<file path="src/rtl/pwm_dec_pkg.sv">
// rtl/pwm_dec_pkg.sv - shared types and constants for the PWM duty decoder
package pwm_dec_pkg;

    typedef enum logic {
        IDLE    = 1'b0,
        MEASURE = 1'b1
    } state_t;

    localparam int CNT_W_DEF = 9;

    // Counter saturation value: the longest period that can still be measured.
    function automatic int unsigned cnt_max(input int w);
        return (32'd1 << w) - 32'd1;
    endfunction

endpackage

</file>
<file path="src/rtl/pwm_sync_edge.sv">
// rtl/pwm_sync_edge.sv - multi-flop input synchronizer with rising-edge detect
module pwm_sync_edge #(
    parameter int SYNC_STAGES = 2
) (
    input  logic clk,
    input  logic reset,
    input  logic sig,
    output logic level,
    output logic rise
);

    logic [SYNC_STAGES-1:0] sync_q;
    logic                   prev_q;

    always_ff @(posedge clk) begin
        if (reset) begin
            sync_q <= '0;
            prev_q <= 1'b0;
        end else begin
            sync_q <= {sync_q[SYNC_STAGES-2:0], sig};
            prev_q <= sync_q[SYNC_STAGES-1];
        end
    end

    assign level = sync_q[SYNC_STAGES-1];
    assign rise  = sync_q[SYNC_STAGES-1] & ~prev_q;

endmodule

</file>
<file path="src/rtl/pwm_duty_decoder.sv">
// rtl/pwm_duty_decoder.sv - PWM high-time/period measurement with stuck detect
// Optional complement check enabled by defining PWM_DEC_NEG_CHECK_EN.
module pwm_duty_decoder
    import pwm_dec_pkg::*;
#(
    parameter int CNT_W       = CNT_W_DEF,
    parameter int SYNC_STAGES = 2,
    parameter int NEG_TOL     = 2
) (
    input  logic             clk,
    input  logic             reset,
    input  logic             pwm_in,
    input  logic             pwm_neg_in,
    output logic [CNT_W-1:0] duty_out,
    output logic [CNT_W-1:0] period_out,
    output logic             valid_out,
    output logic             stuck_out,
    output logic             level_out,
    output logic             neg_err_out
);

    localparam logic [CNT_W-1:0] CNT_MAX = CNT_W'(cnt_max(CNT_W));

    logic             pwm_s;
    logic             rise;
    state_t           state;
    logic [CNT_W-1:0] period_cnt;
    logic [CNT_W-1:0] high_cnt;
    logic             expired;

    pwm_sync_edge #(.SYNC_STAGES(SYNC_STAGES)) u_pwm_sync (
        .clk   (clk),
        .reset (reset),
        .sig   (pwm_in),
        .level (pwm_s),
        .rise  (rise)
    );

    // Counters saturate at CNT_MAX; 'expired' keeps the timeout strobe to one pulse.
    always_ff @(posedge clk) begin
        if (reset) begin
            state      <= IDLE;
            period_cnt <= '0;
            high_cnt   <= '0;
            expired    <= 1'b0;
            duty_out   <= '0;
            period_out <= '0;
            valid_out  <= 1'b0;
            stuck_out  <= 1'b0;
            level_out  <= 1'b0;
        end else begin
            valid_out <= 1'b0;
            level_out <= pwm_s;
            if (rise) begin
                if (state == MEASURE) begin
                    period_out <= period_cnt;
                    duty_out   <= high_cnt;
                    valid_out  <= 1'b1;
                    stuck_out  <= 1'b0;
                end
                state      <= MEASURE;
                period_cnt <= CNT_W'(1);
                high_cnt   <= CNT_W'(1);
                expired    <= 1'b0;
            end else if (period_cnt == CNT_MAX) begin
                if (!expired) begin
                    period_out <= '0;
                    duty_out   <= pwm_s ? CNT_MAX : '0;
                    valid_out  <= 1'b1;
                    stuck_out  <= 1'b1;
                    state      <= IDLE;
                    expired    <= 1'b1;
                end
            end else begin
                period_cnt <= period_cnt + CNT_W'(1);
                if (state == MEASURE && pwm_s) begin
                    high_cnt <= high_cnt + CNT_W'(1);
                end
            end
        end
    end

`ifdef PWM_DEC_NEG_CHECK_EN
    localparam logic [7:0] NEG_LIM = 8'(NEG_TOL);

    logic       neg_s;
    logic       unused_neg_rise;
    logic [7:0] neg_cnt;

    pwm_sync_edge #(.SYNC_STAGES(SYNC_STAGES)) u_neg_sync (
        .clk   (clk),
        .reset (reset),
        .sig   (pwm_neg_in),
        .level (neg_s),
        .rise  (unused_neg_rise)
    );

    // A single equal cycle from edge skew never reaches the limit.
    always_ff @(posedge clk) begin
        if (reset) begin
            neg_cnt     <= '0;
            neg_err_out <= 1'b0;
        end else if (pwm_s == neg_s) begin
            if (neg_cnt != 8'hff) begin
                neg_cnt <= neg_cnt + 8'd1;
            end
            if (neg_cnt >= NEG_LIM) begin
                neg_err_out <= 1'b1;
            end
        end else begin
            neg_cnt <= '0;
        end
    end
`else
    localparam int unused_neg_tol = NEG_TOL;
    logic unused_neg;
    assign unused_neg  = pwm_neg_in;
    assign neg_err_out = 1'b0;
`endif

endmodule

</file>
<file path="config.mk">
export PLATFORM = ihp-sg13g2
export DESIGN_NAME = pwm_duty_decoder
export DESIGN_NICKNAME = d
export VERILOG_FILES = /design/src/rtl/pwm_dec_pkg.sv /design/src/rtl/pwm_sync_edge.sv /design/src/rtl/pwm_duty_decoder.sv
export SDC_FILE = /design/constraint.sdc
export NUM_CORES = 1
export LEC_CHECK = 0
export BUFFER_PORTS_ARGS = -buffer_cell sg13g2_buf_2
export CAP_MARGIN = 30
export CORE_MARGIN = 20
export CORE_UTILIZATION = 57
export CTS_CLUSTER_SIZE = 6
export DETAILED_ROUTE_END_ITERATION = 10
export PLACE_DENSITY = 0.85
export SLEW_MARGIN = 0
export SYNTH_ARGS = -nofsm -noshare
export SYNTH_HDL_FRONTEND = slang
export SYNTH_SLANG_ARGS = --single-unit
</file>
<file path="constraint.sdc">
create_clock -name clk -period 1.2 [get_ports clk]
set_input_delay 0.24 -clock clk [delete_from_list [all_inputs] [get_ports clk]]
set_output_delay 0.24 -clock clk [all_outputs]
set_load 0.02 [all_outputs]
</file>
==> results of run 1 <==
==> cells by family (layout without fill, tap and decap cells) <==
family,count (synthesis),after routing,share of synthesized area (%)
other,2,44,0.3839
muxes,11,11,5.278
buffers and inverters,18,67,3.983
DFF,43,43,55.71
AOI/OAI and AO/OA,47,47,12.52
and+or+nand+nor,90,90,22.12
==> timing repair <==
| item | in CTS | in global routing |
|---|---|---|
| setup buffers | 0 | 0 |
| setup endpoints to repair | 0 | 5 |
| hold buffers | 0 | 0 |
| gates resized for setup | 0 | 1 |
==> per-layer routing <==
layer	wire [um]	part of all wire, %
Metal4	33	0.59
Metal2	3039	54
Metal5	0	0
Metal3	2519	45
==> through the flow <==
stage	power, uW	std cells
after CTS	2656	302
after global routing	2729	302
after floorplan	2033	253
after global placement	2054	288
after detailed placement	2056	288
final	2638	302
==> how the worst max path moves through the flow <==
stage / start / to / slack [ps] / cells after the start
detailed placement: period_cnt[2] / duty_out[8] / 80 / 5
global placement: period_cnt[6] / period_out[1] / 110 / 5
floorplan: period_cnt[1] / period_out[0] / 170 / 7
finish: period_cnt[2] / period_out[0] / 70 / 5
global route: period_cnt[2] / period_out[0] / 4 / 5
CTS: period_cnt[2] / duty_out[8] / 60 / 5
==> Yosys cell counts <==
cell	count
nor2b_1	13
buf_2	3
buf_8	1
inv_1	5
nand3_1	5
dfrbpq_1	43
o21ai_1	19
tielo	1
nand2_1	5
or3_1	3
a21o_1	9
a22oi_1	2
nand4_1	3
nand3b_1	2
nand2b_1	3
tiehi	1
and4_1	3
and3_1	4
nor3_1	7
or4_1	2
mux2_1	11
buf_4	1
a21oi_1	15
buf_1	8
nor2_1	22
and3_2	1
a221oi_1	2
and2_1	17
==> cell type report <==
type / count / share of cell area, %
Sequential cell: 43 / 46.63
Multi-Input combinational cell: 148 / 33.41
Timing Repair Buffer: 48 / 8.795
Tie cell: 44 / 7.068
Clock buffer: 9 / 2.892
Clock inverter: 5 / 0.6024
Inverter: 5 / 0.6024
==> report_power, final <==
group / total, uW / internal [uW] / switching (uW)
Sequential: 1960 / 1950 / 7.19
Clock: 605 / 288 / 316
Combinational: 77.3 / 22.1 / 55.2
==> registers in the layout, indices dropped and copies added, names as in the netlist <==
name / flops
high_cnt: 9
stuck_out: 1
state: 1
valid_out: 1
period_cnt: 9
u_pwm_sync.sync_q: 2
period_out: 9
duty_out: 9
expired: 1
u_pwm_sync.prev_q: 1
==> out/qor.txt, run 1 <==
Antenna violations before repair: 0
# IOs: 26
Post-synth top area share: 55.71%
Fill count: 296
Routing usage on Metal3: 9.422%
Final core utilization: 73.67%
Seq cells post-synth: 43
Tcrit/Tclk final: 94.29%
Max-slew headroom: 89.77%
Multi-input gate area: 1510 um^2
Ys Warns: 1
Iteration-0 DRC Markers: 74
Vias in the first global route: 1,726
Die height: 121.4 um
Worst clock skew: 5.806 ps
Final Hold Fails: 0
Post-route cell area: 4518 um^2
Seq/Total Area, Yosys: 55.71%
WL/cell: 18.51 um
Post-synthesis cell count: 211
Ant. Diodes: 0
Power Density: 583.9 nW/um^2
Starting Density: 61.66%
DP HPWL: 4323 um
Hold path cells: 2
Crit path time final: 1132 ps
Status: completed
Setup TNS: 0 ps
Post-DR vias/cell: 5.281
Final setup viols: 0
Row count: 20
Post-placement cell area: 4358 um^2
RSZ-0062 raised after global routing: no
Max-Cap Viols: 0
Highest Clock Rate: 883.8 MHz
R2r endpoint: period_out[0]
Area leader, netlist: dfrbpq_1
Critical R2R Launch: period_cnt[2]
CTS clk-pin slew, worst paths: 40 ps
Reg area: 2107 um^2
Synth Cell Area: 3781 um^2
CP Data Required Time: 1310 ps
Mapped Avg Cell Area: 17.92 um^2
Crit path max-delay cell type: dfrbpq_1
Die ar.: 14,750 um^2
P&R area growth vs syn: 19.48%
Buffers & Inverters on Critical Path: 1
H-Tree Depth: 3
Via count: 1,595
Total GRT Usage: 5.907%
Final setup margin: 68.47 ps
IO buf count: 23
Critical path's top delay family: simple AND/OR/NAND/NOR gates
Share of cells above drive strength 1: 12.25%
Area contributors post-synth: dfrbpq_1, mux2_1, o21ai_1, nor2_1, and2_1
First-pass GRT wire length: 9626 um
Busiest grt layer: Metal2
Clock Sinks: 43
Kind of critical path: reg -> reg
Core ar.: 6133 um^2
DRT Pass-1 Iters: 4
WP data arrival: 1240 ps
Routed Antenna Nets: 0
Worst skew pair latency: 220 ps
Largest net degree at the start of global routing: 9
Reg2Reg Setup Slack: 70 ps
TAP cells: 0
CP max FO: 6
Total clock buffers created by CTS: 9
Kind of end point of the critical path: register
Fin nets: 303
Most frequent cells in the layout: dfrbpq_1, tiehi, buf_2, nor2_1, buf_1
Hold endpoint: u_pwm_sync.sync_q[0]
Maximum VDD drop: 3.348 mV
Drc violations: 0
Worst r2r path cells: 5
Drt total wl: 5591 um
WHS: 168.1 ps
Cells along the critical path: and3_1 > and3_1 > a221oi_1 > buf_1 > a21o_1
Max clock buf depth: 2
HP Class: in -> reg
Lkg Pwr: 0.1192 uW
Max-fanout violation count: 0
Max stage delay on crit path: 220 ps
GRT Metal4 Usage: 0%
Synth unique cells: 28
Hold path startpoint: pwm_in
Measured slew at the worst slew-check pin: 256.6 ps
CP dominant cell by count: and3_1
Startpoint types: register
CTS tree: built
Metal2 usage: 14.86%
RePlAce Congestion: 0.4838
Clock root cell: buf_4
Final Slew Violations: 0
Die width: 121.4 um
Total global routing overflow: 0
Place WS: 77.10 ps
No activity file was read; power rests on OpenSTA's default activity.
==> inputs of run 2 (changes only) <==
--- a/config.mk
+++ b/config.mk
@@ -7,11 +7,11 @@
 export LEC_CHECK = 0
 export BUFFER_PORTS_ARGS = -buffer_cell sg13g2_buf_2
 export CAP_MARGIN = 30
-export CORE_MARGIN = 20
 export CORE_UTILIZATION = 57
 export CTS_CLUSTER_SIZE = 6
 export DETAILED_ROUTE_END_ITERATION = 10
-export PLACE_DENSITY = 0.85
+export GPL_TIMING_DRIVEN = 0
+export PLACE_DENSITY = 0.81
 export SLEW_MARGIN = 0
 export SYNTH_ARGS = -nofsm -noshare
 export SYNTH_HDL_FRONTEND = slang
==> out/qor.txt, run 2 (synthesis gave the netlist of run 1 again) <==
Clock Sinks: 43 (unchanged)
Max-Cap Viols: 0 (unchanged)
Worst r2r path cells: 7 (+2)
Most common cell after layout, fill and taps aside: tiehi
Clock root cell: buf_4
Post-route cell area: 4652 um^2 (+3.0%)
Fin nets: 310 (+2.3%)
Kind of critical path: reg -> reg
Critical R2R Launch: period_cnt[4]
Iteration-0 DRC Markers: 81 (+9.5%)
Post-DR vias/cell: 5.424 (+2.7%)
H-Tree Depth: 3 (unchanged)
Total global routing overflow: 0 (unchanged)
CP max FO: 8 (+2)
CP Data Required Time: 1300 ps (about the same)
Row count: 21 (+5.0%)
RePlAce Congestion: 0.4677 (-3.3%)
Place WS: -185.6 ps (-262.7 ps)
Final setup viols: 0 (unchanged)
Drc violations: 0 (unchanged)
Post-placement cell area: 4375 um^2 (+0.37%)
Die ar.: 13,560 um^2 (-8.1%)
Most frequent cells in the layout: tiehi, dfrbpq_1, buf_1, buf_2, nor2_1
DRT Pass-1 Iters: 4 (unchanged)
Worst clock skew: 6.063 ps (+0.2575 ps)
CTS clk-pin slew, worst paths: 50 ps (about the same)
Max-slew headroom: 88.31% (-1.5 points)
Measured slew at the worst slew-check pin: 293.0 ps (+36.38 ps)
HP Class: in -> reg
Max stage delay on crit path: 220 ps (about the same)
Highest Clock Rate: 869.3 MHz (-1.6%)
# hold bufs at CTS: 0 (unchanged)
Max clock buf depth: 2 (unchanged)
Pint: 2271 uW (+0.50%)
CP dominant cell by count: buf_8
Reg2Reg Setup Slack: 50 ps (-20 ps)
WL/cell: 20.47 um (+11%)
Antenna violations before repair: 0 (unchanged)
Clock power share: 22.9% (about the same)
R2r endpoint: duty_out[6]
Switching power: 390.3 uW (+3.0%)
Die width: 116.4 um (-4.1%)
# IOs: 26 (unchanged)
Drt total wl: 6326 um (+13%)
Kind of end point of the critical path: register
Lkg Pwr: 0.1372 uW (+15%)
Final setup margin: 49.69 ps (-18.77 ps)
Worst skew pair latency: 220 ps (about the same)
Power Density: 572.0 nW/um^2 (-2.0%)
WP data arrival: 1250 ps (about the same)
Share of cells above drive strength 1: 16.50% (+4.3 points)
Via count: 1,676 (+5.1%)
DP HPWL: 4749 um (+9.9%)
Starting Density: 58.72% (-2.9 points)
Crit path time final: 1150 ps (+18.77 ps)
Total clock buffers created by CTS: 9 (unchanged)
Maximum VDD drop: 7.353 mV (+120%)
Startpoint types: register
TAP cells: 0 (unchanged)
Logic gate share of total power: 3.4% (+0.5 points)
Ant. Diodes: 0 (unchanged)
Final Total Pwr: 2661 uW (+0.86%)
Max-fanout violation count: 0 (unchanged)
Register share of total power: 73.7% (-0.5 points)
Routed Antenna Nets: 0 (unchanged)
Status: completed
CP Launch Point: period_cnt[4]
Final Slew Violations: 0 (unchanged)
Final Hold Fails: 0 (unchanged)
Crit path max-delay cell type: dfrbpq_2
Core ar.: 6439 um^2 (+5.0%)
P&R area growth vs syn: 23.03%
IO buf count: 23 (unchanged)
Cells along the critical path: and3_2 > and3_1 > buf_8 > a22oi_1 > buf_4 > buf_8 > mux2_1
Switch share: 14.67% (+0.30 points)
Largest net degree at the start of global routing: 9 (unchanged)
CP endpoint: duty_out[6]
CTS tree: built
Die height: 116.4 um (-4.1%)
First-pass GRT wire length: 10,020 um (+4.0%)
Total GRT Usage: 6.600% (+0.69 points)
Tcrit/Tclk final: 95.86% (+1.6 points)
Vias in the first global route: 1,678 (-2.8%)
-- run 2: through the flow --
stage / util, % / TNS [ps] / hold slack, ps / std cells
detailed placement: 67.93 / -2543 / 257.5 / 287
floorplan: - / 0 / 246.4 / 253
CTS: 71.03 / 0 / 154.4 / 302
global route: 72.25 / -0.6400 / 142.7 / 309
global placement: 66.69 / 0 / 249.0 / 276
finish: 72.25 / 0 / 164.3 / 309
-- run 2: power by group through the flow --
stage	clock (uW)	combinational [uW]	sequential (uW)
final	608	91.8	1960
after floorplan	0	51.7	1980
after global routing	677	103	1960
after detailed placement	0	74.0	1980
after global placement	0	66.4	1980
after CTS	626	77.6	1960
-- run 2: per-layer routing --
metal | wire, um | track usage (%)
Metal2 | 3529 | 17.96
Metal3 | 2617 | 9.585
Metal5 | 0 | 0
Metal4 | 179 | 0
-- run 2: worst min-delay path by stage --
stage,slack [ps],depth (start not counted),from,to
after CTS,150,2,pwm_in,u_pwm_sync.sync_q[0]
after global placement,250,1,u_pwm_sync.sync_q[0],u_pwm_sync.sync_q[1]
after detailed placement,260,1,u_pwm_sync.sync_q[0],u_pwm_sync.sync_q[1]
after floorplan,250,1,u_pwm_sync.sync_q[0],u_pwm_sync.sync_q[1]
final,160,2,pwm_in,u_pwm_sync.sync_q[0]
after global routing,140,2,pwm_in,u_pwm_sync.sync_q[0]
-- run 2: timing repair --
action	CTS	global route
gates resized for setup	10	9
pin swaps	1	1
cloned	0	0
setup endpoints to repair	23	25
setup buffers	1	8
-- run 2: critical path: cells and delay by family, from the launching register on --
family	cells	cell delay, ps
compound gates	1	70
buf+inv	3	290
flops	1	220
mux	1	140
simple gates	2	330
-- run 2: final cells by class --
class	instances	area, um^2
sequential	43	2119
fill	298	1787
multi-input combinational	148	1520
timing repair buffer	43	393.7
tie	44	319.3
clock buffer	9	130.6
buffer	12	114.3
clock inverter	5	27.22
inverter	5	27.22
==> inputs of run 3 (changes only) <==
--- a/config.mk
+++ b/config.mk
@@ -7,12 +7,14 @@
 export LEC_CHECK = 0
 export BUFFER_PORTS_ARGS = -buffer_cell sg13g2_buf_2
 export CAP_MARGIN = 30
+export CORE_ASPECT_RATIO = 0.7
 export CORE_UTILIZATION = 57
 export CTS_CLUSTER_SIZE = 6
 export DETAILED_ROUTE_END_ITERATION = 10
 export GPL_TIMING_DRIVEN = 0
-export PLACE_DENSITY = 0.81
+export PLACE_DENSITY = 0.8
 export SLEW_MARGIN = 0
 export SYNTH_ARGS = -nofsm -noshare
 export SYNTH_HDL_FRONTEND = slang
+export SYNTH_HIERARCHICAL = 1
 export SYNTH_SLANG_ARGS = --single-unit
==> out/qor.txt, run 3 <==
Status: completed
IO buf count: 23 (unchanged)
RSZ-0062 raised after global routing: yes
Place WS: -375.1 ps (-189.4 ps)
Final core utilization: 76.79% (+4.5 points)
CP max FO: 8 (unchanged)
Top-count cell post-synth: dfrbpq_1
Drc violations: 0 (unchanged)
Cells along the critical path: and4_1 > buf_8 > and4_1 > buf_8 > buf_2 > or3_1 > a21oi_1
CTS tree: built
Worst skew pair latency: 230 ps (about the same)
Fin nets: 317 (+2.3%)
CTS clk-pin slew, worst paths: 50 ps (about the same)
CP Launch Point: period_cnt[3]
Post-placement cell area: 4483 um^2 (+2.5%)
Share of cells above drive strength 1: 21.59% (+5.1 points)
Seq cells post-synth: 44 (+2.3%)
Highest Clock Rate: 868.0 MHz (-0.15%)
Top_reg_cell synth: dfrbpq_1
Synth Cell Area: 3883 um^2 (+2.7%)
CP endpoint: high_cnt[4]
Metal3 WL: 3400 um (+30%)
TAP cells: 0 (unchanged)
Total global routing overflow: 0 (unchanged)
RePlAce Congestion: 0.4466 (-4.5%)
Total clock buffers created by CTS: 9 (unchanged)
Clock root cell: buf_4
HP Class: in -> reg
Die height: 104.1 um (-11%)
Post-route cell area: 4832 um^2 (+3.9%)
Area contributors post-synth: dfrbpq_1, nor3_1, a221oi_1, a21oi_1, and2_1
Largest net degree at the start of global routing: 9 (unchanged)
Antenna violations before repair: 0 (unchanged)
Post-synthesis cell count: 211 (unchanged)
Lkg Pwr: 0.1215 uW (-11%)
Via count: 1,796 (+7.2%)
Routed Antenna Nets: 0 (unchanged)
Power Density: 565.7 nW/um^2 (-1.1%)
Seq/Total Area, Yosys: 55.51% (-0.20 points)
H-Tree Depth: 3 (unchanged)
Final setup margin: 47.93 ps (-1.761 ps)
Area leader, netlist: dfrbpq_1
P&R area growth vs syn: 24.44%
Metal4 Routed Length: 139 um (-22%)
# IOs: 26 (unchanged)
Vias in the first global route: 1,871 (+12%)
Tcrit/Tclk final: 96.01% (+0.15 points)
Final Slew Violations: 0 (unchanged)
Ant. Diodes: 0 (unchanged)
WL Metal2: 3540 um (+0.31%)
Post-DR vias/cell: 5.702 (+5.1%)
Core ar.: 6292 um^2 (-2.3%)
WHS: 158.2 ps (-6.129 ps)
Total GRT Usage: 7.464% (+0.86 points)
Critical R2R Launch: period_cnt[3]
Crit path max-delay cell type: dfrbpq_2
R2r endpoint: high_cnt[4]
Worst r2r path cells: 7 (unchanged)
Most common cell after layout, fill and taps aside: tiehi
Drt total wl: 7079 um (+12%)
Max-slew headroom: 87.78% (-0.53 points)
Synth unique cells: 33 (+18%)
Max stage delay on crit path: 210 ps (about the same)
Clock Sinks: 44 (+2.3%)
Kind of critical path: reg -> reg
WP data arrival: 1260 ps (about the same)
Most frequent cells in the layout: tiehi, dfrbpq_1, buf_2, nor3_1, buf_1
Die width: 133.6 um (+15%)
Worst clock skew: 7.110 ps (+1.047 ps)
Post-synth top area share: 55.51% (-0.20 points)
Mapped Avg Cell Area: 18.40 um^2 (+2.7%)
Die ar.: 13,910 um^2 (+2.6%)
CP Data Required Time: 1310 ps (about the same)
First-pass GRT wire length: 11,400 um (+14%)
Crit path time final: 1152 ps (+1.761 ps)
Setup TNS: 0 ps (unchanged)
Max-fanout violation count: 0 (unchanged)
Iteration-0 DRC Markers: 155 (+91%)
Commonest cells in the netlist: dfrbpq_1, nor3_1, a21oi_1
Reg2Reg Setup Slack: 50 ps (about the same)
Max clock buf depth: 2 (unchanged)
Max-Cap Viols: 0 (unchanged)
DP HPWL: 5177 um (+9.0%)
Starting Density: 61.71% (+3.0 points)
Measured slew at the worst slew-check pin: 306.3 ps (+13.28 ps)
Final Hold Fails: 0 (unchanged)
Uppermost routed layer: Metal4
Startpoint types: register
Row count: 17 (-19%)
Ys Warns: 4 (+3)
Final setup viols: 0 (unchanged)
DRT Pass-1 Iters: 4 (unchanged)
WL/cell: 22.47 um (+9.8%)
Maximum VDD drop: 9.239 mV (+26%)
Fill count: 265 (-11%)
Kind of end point of the critical path: register
==> run 3: power by group <==
| group | internal [uW] | switching (uW) | total (uW) |
|---|---|---|---|
| clock network | 285 | 327 | 612 |
| logic | 40.3 | 66.1 | 106 |
| registers | 2000 | 11.0 | 2010 |
| total | 2330 | 404 | 2730 |
==> run 3: worst min path at each step <==
stage	to	start	cells past startpoint	slack, ps
final	u_pwm_sync/sync_q[0]	pwm_in	2	160
after global routing	u_pwm_sync/sync_q[0]	pwm_in	2	140
after CTS	u_pwm_sync/sync_q[0]	pwm_in	2	140
after detailed placement	u_pwm_sync/sync_q[1]	u_pwm_sync/sync_q[0]	1	250
after global placement	u_pwm_sync/sync_q[1]	u_pwm_sync/sync_q[0]	1	250
after floorplan	u_pwm_sync/sync_q[1]	u_pwm_sync/sync_q[0]	1	240
==> run 3: repair_timing <==
item | in CTS | in global routing
setup endpoints to repair | 29 | 23
gates resized for setup | 19 | 12
setup buffers | 6 | 11
hold buffers | 0 | 0
pin swaps | 2 | 6
==> run 3: cell type report <==
| class | count | area (um^2) | area share (%) |
|---|---|---|---|
| flip-flops and latches | 44 | 2170 | 44.91 |
| multi-input cells | 141 | 1479 | 30.60 |
| repair buffers | 52 | 513.5 | 10.63 |
| tie cells | 45 | 326.6 | 6.759 |
| plain buffers | 13 | 147.0 | 3.042 |
| clock buffers | 9 | 130.6 | 2.704 |
| inverters | 7 | 43.55 | 0.9012 |
| clock inverters | 4 | 21.77 | 0.4506 |
==> run 3: per-stage QoR <==
| step | total power (uW) | std cells |
|---|---|---|
| floorplan | 2094 | 253 |
| global placement | 2115 | 276 |
| detailed placement | 2123 | 288 |
| CTS | 2737 | 305 |
| global route | 2819 | 315 |
| finish | 2733 | 315 |
==> run 3: logic make-up (layout without fill, tap and decap cells) <==
kind of cell,count (synthesis),in the layout,synth area share (%)
AND/OR/NAND/NOR,92,92,23.22
AO/OA/AOI/OAI,46,46,13.18
flip-flops,44,44,55.51
buffers and inverters,23,85,6.215
other,3,45,0.5608
multiplexers,2,2,0.9346
XOR/XNOR,1,1,0.3738
==> run 3: per-layer routing <==
metal,GRT usage [%],vias to the layer above
Metal1,-,953
Metal4,0.06791,0
Metal5,0,-
Metal3,12.65,34
Metal2,17.72,809
==> run 3: critical path: cells and delay by family (launching register included) <==
family,cells,cell delay (ps)
DFF,1,210
buffers and inverters,3,290
and+or+nand+nor,3,480
AOI/OAI and AO/OA,1,50
